**src/rtl/tlb_pkg.sv**
```systemverilog
// Shared definitions for the PCID-tagged set-associative TLB: FSM encoding,
// flush-mode constant and helpers deriving field widths from the parameters.
package tlb_pkg;

  typedef enum logic [1:0] {
    ST_IDLE   = 2'd0,
    ST_LOOKUP = 2'd1,
    ST_INSERT = 2'd2,
    ST_FLUSH  = 2'd3
  } tlb_state_e;

  localparam logic FLUSH_MODE_ALL  = 1'b1;
  localparam logic FLUSH_MODE_PCID = 1'b0;

  // Entry layout, MSB first: {valid, tag, pcid, ppn}
  function automatic int set_w(input int nset);
    return $clog2(nset);
  endfunction

  function automatic int tag_w(input int saddr, input int spage, input int nset);
    return saddr - spage - $clog2(nset);
  endfunction

  function automatic int ppn_w(input int saddr, input int spage);
    return saddr - spage;
  endfunction

  function automatic int entry_w(input int saddr, input int spage, input int nset,
                                 input int spcid);
    return 1 + tag_w(saddr, spage, nset) + spcid + ppn_w(saddr, spage);
  endfunction

  function automatic int entry_valid_bit(input int saddr, input int spage, input int nset,
                                         input int spcid);
    return entry_w(saddr, spage, nset, spcid) - 1;
  endfunction

endpackage

```
**src/rtl/tlb_plru_tree.sv**
```systemverilog
// Generic tree-PLRU: victim walk from the root and path update for an accessed way.
module tlb_plru_tree #(
  parameter int NWAY  = 8,
  parameter int WAY_W = $clog2(NWAY)
) (
  input  logic [NWAY-2:0]  tree,
  input  logic [WAY_W-1:0] acc_way,
  output logic [WAY_W-1:0] victim,
  output logic [NWAY-2:0]  tree_nxt
);

  int node;
  int idx;

  // A node bit of 0 steers the victim into the left subtree.
  always_comb begin
    victim = '0;
    node   = 0;
    for (int l = 0; l < WAY_W; l++) begin
      victim[WAY_W-1-l] = tree[node];
      node = 2 * node + 1 + (tree[node] ? 1 : 0);
    end
  end

  // Every node on the accessed path points to the opposite subtree.
  always_comb begin
    tree_nxt = tree;
    idx      = 0;
    for (int l = 0; l < WAY_W; l++) begin
      idx = (1 << l) - 1 + int'(acc_way >> (WAY_W - l));
      tree_nxt[idx] = ~acc_way[WAY_W-1-l];
    end
  end

endmodule

```
**src/rtl/tlb_plru_nway.sv**
```systemverilog
// N-way set-associative TLB with PCID tags, tree-PLRU replacement,
// valid/ready lookup, walker inserts and full / per-PCID flush sweeps.
module tlb_plru_nway
  import tlb_pkg::*;
#(
  parameter int SADDR = 32,
  parameter int SPAGE = 12,
  parameter int NSET  = 8,
  parameter int NWAY  = 8,
  parameter int SPCID = 12
) (
  input  logic             clk,
  input  logic             rst_n,
  input  logic             req_valid,
  output logic             req_ready,
  input  logic [SADDR-1:0] req_va,
  input  logic [SPCID-1:0] req_pcid,
  output logic             resp_valid,
  output logic             resp_hit,
  output logic [SADDR-1:0] resp_pa,
  input  logic             ins_valid,
  input  logic [SADDR-1:0] ins_va,
  input  logic [SADDR-1:0] ins_pa,
  input  logic [SPCID-1:0] ins_pcid,
  input  logic             flush_all,
  input  logic             flush_pcid_valid,
  input  logic [SPCID-1:0] flush_pcid,
  output logic             busy
);

  localparam int SET_W = set_w(NSET);
  localparam int TAG_W = tag_w(SADDR, SPAGE, NSET);
  localparam int PPN_W = ppn_w(SADDR, SPAGE);
  localparam int WAY_W = $clog2(NWAY);

  tlb_state_e state, state_nxt;

  logic [SADDR-1:0] lat_va;
  logic [SPCID-1:0] lat_pcid;
  logic [PPN_W-1:0] lat_ppn;
  logic             flush_mode;
  logic [SPCID-1:0] flush_pcid_q;
  logic [SET_W-1:0] fcnt;

  logic [NSET-1:0][NWAY-1:0]             vld;
  logic [NSET-1:0][NWAY-2:0]             plru;
  logic [NSET-1:0][NWAY-1:0][TAG_W-1:0]  tag_mem;
  logic [NSET-1:0][NWAY-1:0][SPCID-1:0]  pcid_mem;
  logic [NSET-1:0][NWAY-1:0][PPN_W-1:0]  ppn_mem;

  logic [SET_W-1:0] lat_set;
  logic [TAG_W-1:0] lat_tag;
  logic [NWAY-1:0]  match;
  logic             hit, any_inv;
  logic [WAY_W-1:0] hit_way, inv_way, victim, acc_way;
  logic [NWAY-2:0]  tree_nxt;
  logic             flush_req;
  logic             unused_pa_ofs;

  assign flush_req     = flush_all | flush_pcid_valid;
  assign req_ready     = rst_n && (state == ST_IDLE) && !flush_req && !ins_valid;
  assign busy          = (state == ST_FLUSH);
  assign lat_set       = lat_va[SPAGE +: SET_W];
  assign lat_tag       = lat_va[SADDR-1 -: TAG_W];
  assign unused_pa_ofs = ^ins_pa[SPAGE-1:0];

  for (genvar w = 0; w < NWAY; w++) begin : g_cmp
    assign match[w] = vld[lat_set][w] && (tag_mem[lat_set][w] == lat_tag)
                      && (pcid_mem[lat_set][w] == lat_pcid);
  end

  // Descending scan leaves the lowest matching / invalid index selected.
  always_comb begin
    hit_way = '0;
    inv_way = '0;
    any_inv = 1'b0;
    for (int w = NWAY - 1; w >= 0; w--) begin
      if (match[w]) hit_way = WAY_W'(w);
      if (!vld[lat_set][w]) begin
        inv_way = WAY_W'(w);
        any_inv = 1'b1;
      end
    end
  end

  assign hit     = |match;
  assign acc_way = (state == ST_INSERT && !hit) ? (any_inv ? inv_way : victim) : hit_way;

  tlb_plru_tree #(.NWAY(NWAY)) u_plru (
    .tree     (plru[lat_set]),
    .acc_way  (acc_way),
    .victim   (victim),
    .tree_nxt (tree_nxt)
  );

  always_comb begin
    state_nxt = state;
    unique case (state)
      ST_IDLE: begin
        if (flush_req)      state_nxt = ST_FLUSH;
        else if (ins_valid) state_nxt = ST_INSERT;
        else if (req_valid) state_nxt = ST_LOOKUP;
      end
      ST_LOOKUP, ST_INSERT: state_nxt = ST_IDLE;
      ST_FLUSH: if (fcnt == SET_W'(NSET - 1)) state_nxt = ST_IDLE;
      default: state_nxt = ST_IDLE;
    endcase
  end

  always_ff @(posedge clk or negedge rst_n) begin
    if (!rst_n) begin
      state      <= ST_IDLE;
      fcnt       <= '0;
      vld        <= '0;
      plru       <= '0;
      resp_valid <= 1'b0;
      resp_hit   <= 1'b0;
      resp_pa    <= '0;
    end else begin
      state      <= state_nxt;
      resp_valid <= (state == ST_LOOKUP);
      unique case (state)
        ST_LOOKUP: begin
          resp_hit <= hit;
          resp_pa  <= hit ? {ppn_mem[lat_set][hit_way], lat_va[SPAGE-1:0]} : '0;
          if (hit) plru[lat_set] <= tree_nxt;
        end
        ST_INSERT: begin
          vld[lat_set][acc_way] <= 1'b1;
          plru[lat_set]         <= tree_nxt;
        end
        ST_FLUSH: begin
          for (int w = 0; w < NWAY; w++)
            if (flush_mode == FLUSH_MODE_ALL || pcid_mem[fcnt][w] == flush_pcid_q)
              vld[fcnt][w] <= 1'b0;
          if (flush_mode == FLUSH_MODE_ALL) plru[fcnt] <= '0;
          fcnt <= (fcnt == SET_W'(NSET - 1)) ? '0 : fcnt + SET_W'(1);
        end
        default: ;
      endcase
    end
  end

  // Datapath latches and entry payload need no reset; valid bits qualify them.
  always_ff @(posedge clk) begin
    if (state == ST_IDLE) begin
      if (flush_req) begin
        flush_mode   <= flush_all ? FLUSH_MODE_ALL : FLUSH_MODE_PCID;
        flush_pcid_q <= flush_pcid;
      end else if (ins_valid) begin
        lat_va   <= ins_va;
        lat_pcid <= ins_pcid;
        lat_ppn  <= ins_pa[SADDR-1:SPAGE];
      end else if (req_valid) begin
        lat_va   <= req_va;
        lat_pcid <= req_pcid;
      end
    end
    if (state == ST_INSERT) begin
      tag_mem[lat_set][acc_way]  <= lat_tag;
      pcid_mem[lat_set][acc_way] <= lat_pcid;
      ppn_mem[lat_set][acc_way]  <= lat_ppn;
    end
  end

endmodule

```
**config.mk**
```make
export PLATFORM = ihp-sg13g2
export DESIGN_NAME = tlb_plru_nway
export DESIGN_NICKNAME = d
export VERILOG_FILES = /design/src/rtl/tlb_pkg.sv /design/src/rtl/tlb_plru_tree.sv /design/src/rtl/tlb_plru_nway.sv
export SDC_FILE = /design/constraint.sdc
export NUM_CORES = 2
export LEC_CHECK = 0
export ABC_AREA = 1
export BUFFER_PORTS_ARGS = -buffer_cell sg13g2_buf_2
export CAP_MARGIN = 10
export CORE_UTILIZATION = 60
export CTS_BUF_LIST = sg13g2_buf_8
export CTS_CLUSTER_DIAMETER = 200
export DETAILED_ROUTE_END_ITERATION = 7
export GPL_ROUTABILITY_DRIVEN = 0
export PLACE_DENSITY_LB_ADDON = 0.2
export REMOVE_ABC_BUFFERS = 1
export SLEW_MARGIN = 0
export SYNTH_ARGS = -nofsm -noshare
export SYNTH_HDL_FRONTEND = slang
export SYNTH_SLANG_ARGS = --single-unit
export TNS_END_PERCENT = 30
```
**constraint.sdc**
```tcl
create_clock -name clk -period 7.3 [get_ports clk]
set_input_delay 1.825 -clock clk [delete_from_list [all_inputs] [get_ports clk]]
set_output_delay 1.825 -clock clk [all_outputs]
set_load 0.005 [all_outputs]
```
=== Word-level counts from Yosys, hierarchy flattened ===
Cells that the tools add are included.

* Reduce and logical (&&, ||, !) cells: 47
* Bitwise gates (word level): 24
* Multiplexer cells: 125
* Order comparisons: 13
* Add/sub/neg operators: 6
* Eq/ne operators: 32

{| class="wikitable"
|+ Operators by type and width
! kind !! number
|-
| $bwmux W1280 || 1
|-
| $bwmux W1088 || 1
|-
| $mux W64 || 15
|-
| $bwmux W768 || 1
|-
| $bmux W96 S3 || 2
|-
| $and A64 B64 Y64 || 8
|-
| $not A64 Y64 || 8
|-
| $bmux W160 S3 || 1
|-
| $demux W160 S3 || 1
|-
| $bmux W136 S3 || 1
|-
| $demux W136 S3 || 1
|-
| $mux W160 || 2
|-
| $demux W96 S3 || 1
|-
| $mux W96 || 3
|-
| $mux W136 || 2
|-
| $demux W8 S3 || 9
|-
| $eq A12 B12 Y1 || 16
|-
| $pmux W56 S3 || 1
|-
| $eq A17 B17 Y1 || 8
|-
| $pmux W64 S2 || 1
|-
| $mux W56 || 2
|-
| $lt A32 B5 Y1 const B || 3
|-
| $mux W32 || 3
|-
| $or A64 B64 Y64 || 1
|-
| 52 further kinds || 155
|}

* Word-level logic and storage cells: 465
* Register bits: 3372
* Bits of input ports: 138

=== Logic depth before layout (Yosys ltp) ===
* Depth in word-level cells: 29
* Mapped depth: 38
* Mapped depth without buffers: 29

=== Modules after synthesis ===
A second synthesis with hierarchy kept.

* Cells, all modules: 19653
* Area, all modules: 323932.8 um^2

{| class="wikitable"
|+ Modules (own cells, without submodules)
! module !! cells each !! area each (um^2) !! instances
|-
| tlb_plru_nway || 19624 || 323669.8 || 1
|-
| tlb_plru_tree || 29 || 263.1 || 1
|}

=== Least setup slack after synthesis ===
OpenSTA, ideal clock, no wires.

* Kind: input port to output port
* Start: input port flush_all
* End: output port req_ready
* Stages on the path: 3
* Slack: 3.373 ns
* Data required time: 5.475 ns
* Path buffers: 0
* Data arrival time: 2.102 ns
* Cell sequence: nor2_1 nand2_1 nor3_1

* Cells in the longest elaborated chain, start to end: 4

{| class="wikitable"
|+ RTL lines
! element !! line !! RTL
|-
| start, declared || tlb_plru_nway.sv:25 || <nowiki>input logic flush_all,</nowiki>
|-
| $or A1 B1 Y1 || tlb_plru_nway.sv:60 || <nowiki>assign flush_req = flush_all | flush_pcid_valid;</nowiki>
|-
| $logic_not A1 Y1 || tlb_plru_nway.sv:61 || <nowiki>assign req_ready = rst_n && (state == ST_IDLE) && !flush_req && !ins_valid;</nowiki>
|-
| $logic_and A1 B1 Y1 (2 in a row) || tlb_plru_nway.sv:61 ||
|-
| end, declared || tlb_plru_nway.sv:15 || <nowiki>output logic req_ready,</nowiki>
|}

Every way passes these cells.

=== Final worst setup path ===
* Start: register lat_va[12]
* End: register pcid_mem[49] (netlist name)

* Cells in the longest elaborated chain, start to end: 21
* Elaborated cells on any way between the ends: 91
* Those cells by class: 3 x add/sub; 4 x order compare; 16 x eq/ne; 47 x mux; 21 x reduce/logical

{| class="wikitable"
|+ RTL lines
! element !! line !! RTL
|-
| start, declared || tlb_plru_nway.sv:38 || <nowiki>logic [SADDR-1:0] lat_va;</nowiki>
|-
| start signal, assigned || tlb_plru_nway.sv:151 || <nowiki>lat_va <= ins_va;</nowiki>
|-
| start signal, assigned || tlb_plru_nway.sv:155 || <nowiki>lat_va <= req_va;</nowiki>
|-
| branches (longest 19 deep; another with $add A2 B32 Y32) || - ||
|-
| $demux W96 S3 (*) || tlb_plru_nway.sv:161 || <nowiki>pcid_mem[lat_set][acc_way] <= lat_pcid;</nowiki>
|-
| $bwmux W768 (*) || tlb_plru_nway.sv:161 ||
|-
| end signal, assigned by index || tlb_plru_nway.sv:161 ||
|-
| end, declared || tlb_plru_nway.sv:48 || <nowiki>logic [NSET-1:0][NWAY-1:0][SPCID-1:0] pcid_mem;</nowiki>
|}

Every way passes the cells marked *. The select of a mux whose other input is x is not followed.
A chain may end at the register's enable or synchronous reset.

==> out/results.ini <==
[global_routing]
grt_usage_pct=17.6
grt_pass1_vias=146000
grt_pass1_wl_um=1170000
grt-ovfl-total=0
antenna_found_initial=13
grt_max_degree=17

[clock_tree]
cts_made_buffers=491
cts_resized=0
root_buffer=buf_8
clk_latency_ps=630
ctsHoldBuffers=0
postCtsSetupBuffers=0
clk_pin_slew_ps=30
cts_tree=done
cts.sinks=3372
clk_path_buf_depth=4
cts_max_level=6

[drt]
postRouteAntennaNets=0
drt_iter0_drc=12900
drt-vias-per-instance=6.45
drt-pass1-iter-count=6
post_drt_wl_per_cell_um=34.2
vias=155000
drc=0
wirelength_um=824000

[setup_path]
r2r_cells=29
crit_fanout=8
r2r-start=lat_va[12]
regToRegSetupSlack_ps=790
critPathCaptureType=flip-flop
cp.arrival_ps=7000
cp-start-kind=flip-flop
cp.required_ps=7790
critical_path_class=reg -> reg
worst_path_most_repeated_cell=buf_1
cp_slowest_cell=nand3_1
cp-startpoint=lat_va[12]
cpPeakStageDelay_ps=720

[hold_path]
hold_start=tag_mem[987]
hold_class=reg -> reg
hold_path_depth=2

[sta]
worstMarginPinSlew_ps=1200
max_freq_mhz=154
period_share_pct=89.1
holdWs_ps=286
setup_viol=0
tns_ps=0
skew_ps=37.1
finalHoldViolCount=0
rsz0062_at_grt=false
finalCriticalPeriod_ps=6510
drv_fanout=5
drv_slew=0
slew_headroom_pct=52.2

[synth]
ys_seq_elements=3372
yosys_warnings=1
ys_top_cells_by_area=dfrbpq_1, nand2_1, o21ai_1, buf_8, a22oi_1
yosysMostFrequentCell=nand2_1
synth_area_mm2=0.314
synth_top_cell_area_share_pct=52.6
syn_avg_cell_area_um2=16.1
syn_inst=19500
synth_top_area_cell=dfrbpq_1
synth_cell_types=38
ys.flop_type=dfrbpq_1
ys_seq_area_share_pct=52.6
synthTopCellsByCount=nand2_1, dfrbpq_1, o21ai_1, a22oi_1, nor2_1

[run]
maxCapViolations=0

[floorplanning]
tap-cell-count=0
initial_core_util_pct=60.2
die_y_um=759
core_mm2=0.522
num_rows=191
ios=174
die_area_mm2=0.575
fp.dieW_um=759

[layout]
final_util_pct=65.5
area.growth.synth_to_final_pct=8.79
fin_area_mm2=0.342
drive_above_1_share_pct=3.98
fin_nets=24200

[placed_design]
placed_area_mm2=0.329
portBuffers=161
hpwl_um=640000

[pwr]
ir_worst_vdd_mv=13.5
p_leak_nw=12700
p_per_area_mw_per_mm2=151

[outcome]
outcome=finished with violations
violations=max-fanout violations

-- logic make-up (layout without fill, tap and decap cells) --
family / Yosys count / count (layout) / share of synthesized area, %
simple gates: 9306 / 9306 / 23.4
compound gates: 4361 / 4361 / 13.5
flops: 3372 / 3372 / 52.6
buf+inv: 2323 / 3668 / 9.85
xor+xnor: 146 / 146 / 0.675
other cells: 1 / 3215 / 0.00231
mux: 1 / 1 / 0.00578
-- placed cells by master (no fill, tap or decap), drive strengths merged --
cell type  count
nand3        570
a21o          17
nand2b       105
tiehi       3213
and3          17
inv          363
nand4        635
nor2         836
a22oi       1273
nand2       6415
mux2           1
o21ai       2711
nor4          65
nand3b        24
dfrbpq      3372
nor3          73
nor2b        392
and4          43
xnor2        146
buf         3305
or2            2
a21oi        297
antennanp      2
and2         129
a221oi        63
-- final cells by class --
type | instances | area [um^2]
Sequential cell | 3372 | 165000
Multi-Input combinational cell | 13800 | 118000
Fill cell | 26500 | 180000
Antenna cell | 2 | 10.9
Clock inverter | 1 | 10.9
Tie cell | 3213 | 23300
Inverter | 362 | 2010
Timing Repair Buffer | 2788 | 21000
Clock buffer | 517 | 12200
-- per-stage QoR --
step | setup slack (ps) | std cells | power [mW]
6_report | 792 | 24100 | 51.6
5_1_grt | 511 | 24100 | 53.1
4_1_cts | 1040 | 24100 | 51.0
3_5_place_dp | 1060 | 23500 | 41.4
3_3_place_gp | 1080 | 23500 | 41.2
2_1_floorplan | -4980 | 20800 | 34.9
-- critical path: cells and delay by family (launching register included) --
| family | cells | cell delay (ps) |
|---|---|---|
| xor+xnor | 1 | 180 |
| compound gates | 2 | 260 |
| flops | 1 | 270 |
| buf+inv | 13 | 2920 |
| simple gates | 13 | 2750 |
-- registers in the layout (all words and copies together) (netlist names) --
register,count
vld,64
ppn_mem,1280
lat_ppn,20
resp_pa,32
flush_pcid_q,12
fcnt,3
pcid_mem,768
lat_va,32
state,2
plru,56
resp_valid,1
flush_mode,1
lat_pcid,12
resp_hit,1
tag_mem,1088
-- routing by layer --
layer / up-vias / GRT usage [%] / wire length (um)
Metal4: 287 / 2.09 / 80100
Metal5: - / 0.255 / 5360
Metal2: 72500 / 39.2 / 358000
Metal3: 8375 / 29.7 / 380000
Metal1: 74000 / - / -
-- power by group --
group / internal, mW / switching, mW / total (mW)
clock network: 5.20 / 4.79 / 10.0
logic: 2.94 / 9.73 / 12.7
registers: 27.8 / 1.14 / 28.9
total: 35.9 / 15.7 / 51.6
-- path summary, 6_finish.rpt --
kind	end
worst max-delay path	pcid_mem[49]
worst min-delay path	tag_mem[987]
worst max register to register	pcid_mem[49]
worst min register to register	tag_mem[987]
max in group asynchronous	vld[28]
min in group asynchronous	resp_pa[1]
Power figures use the tool's default switching activity.
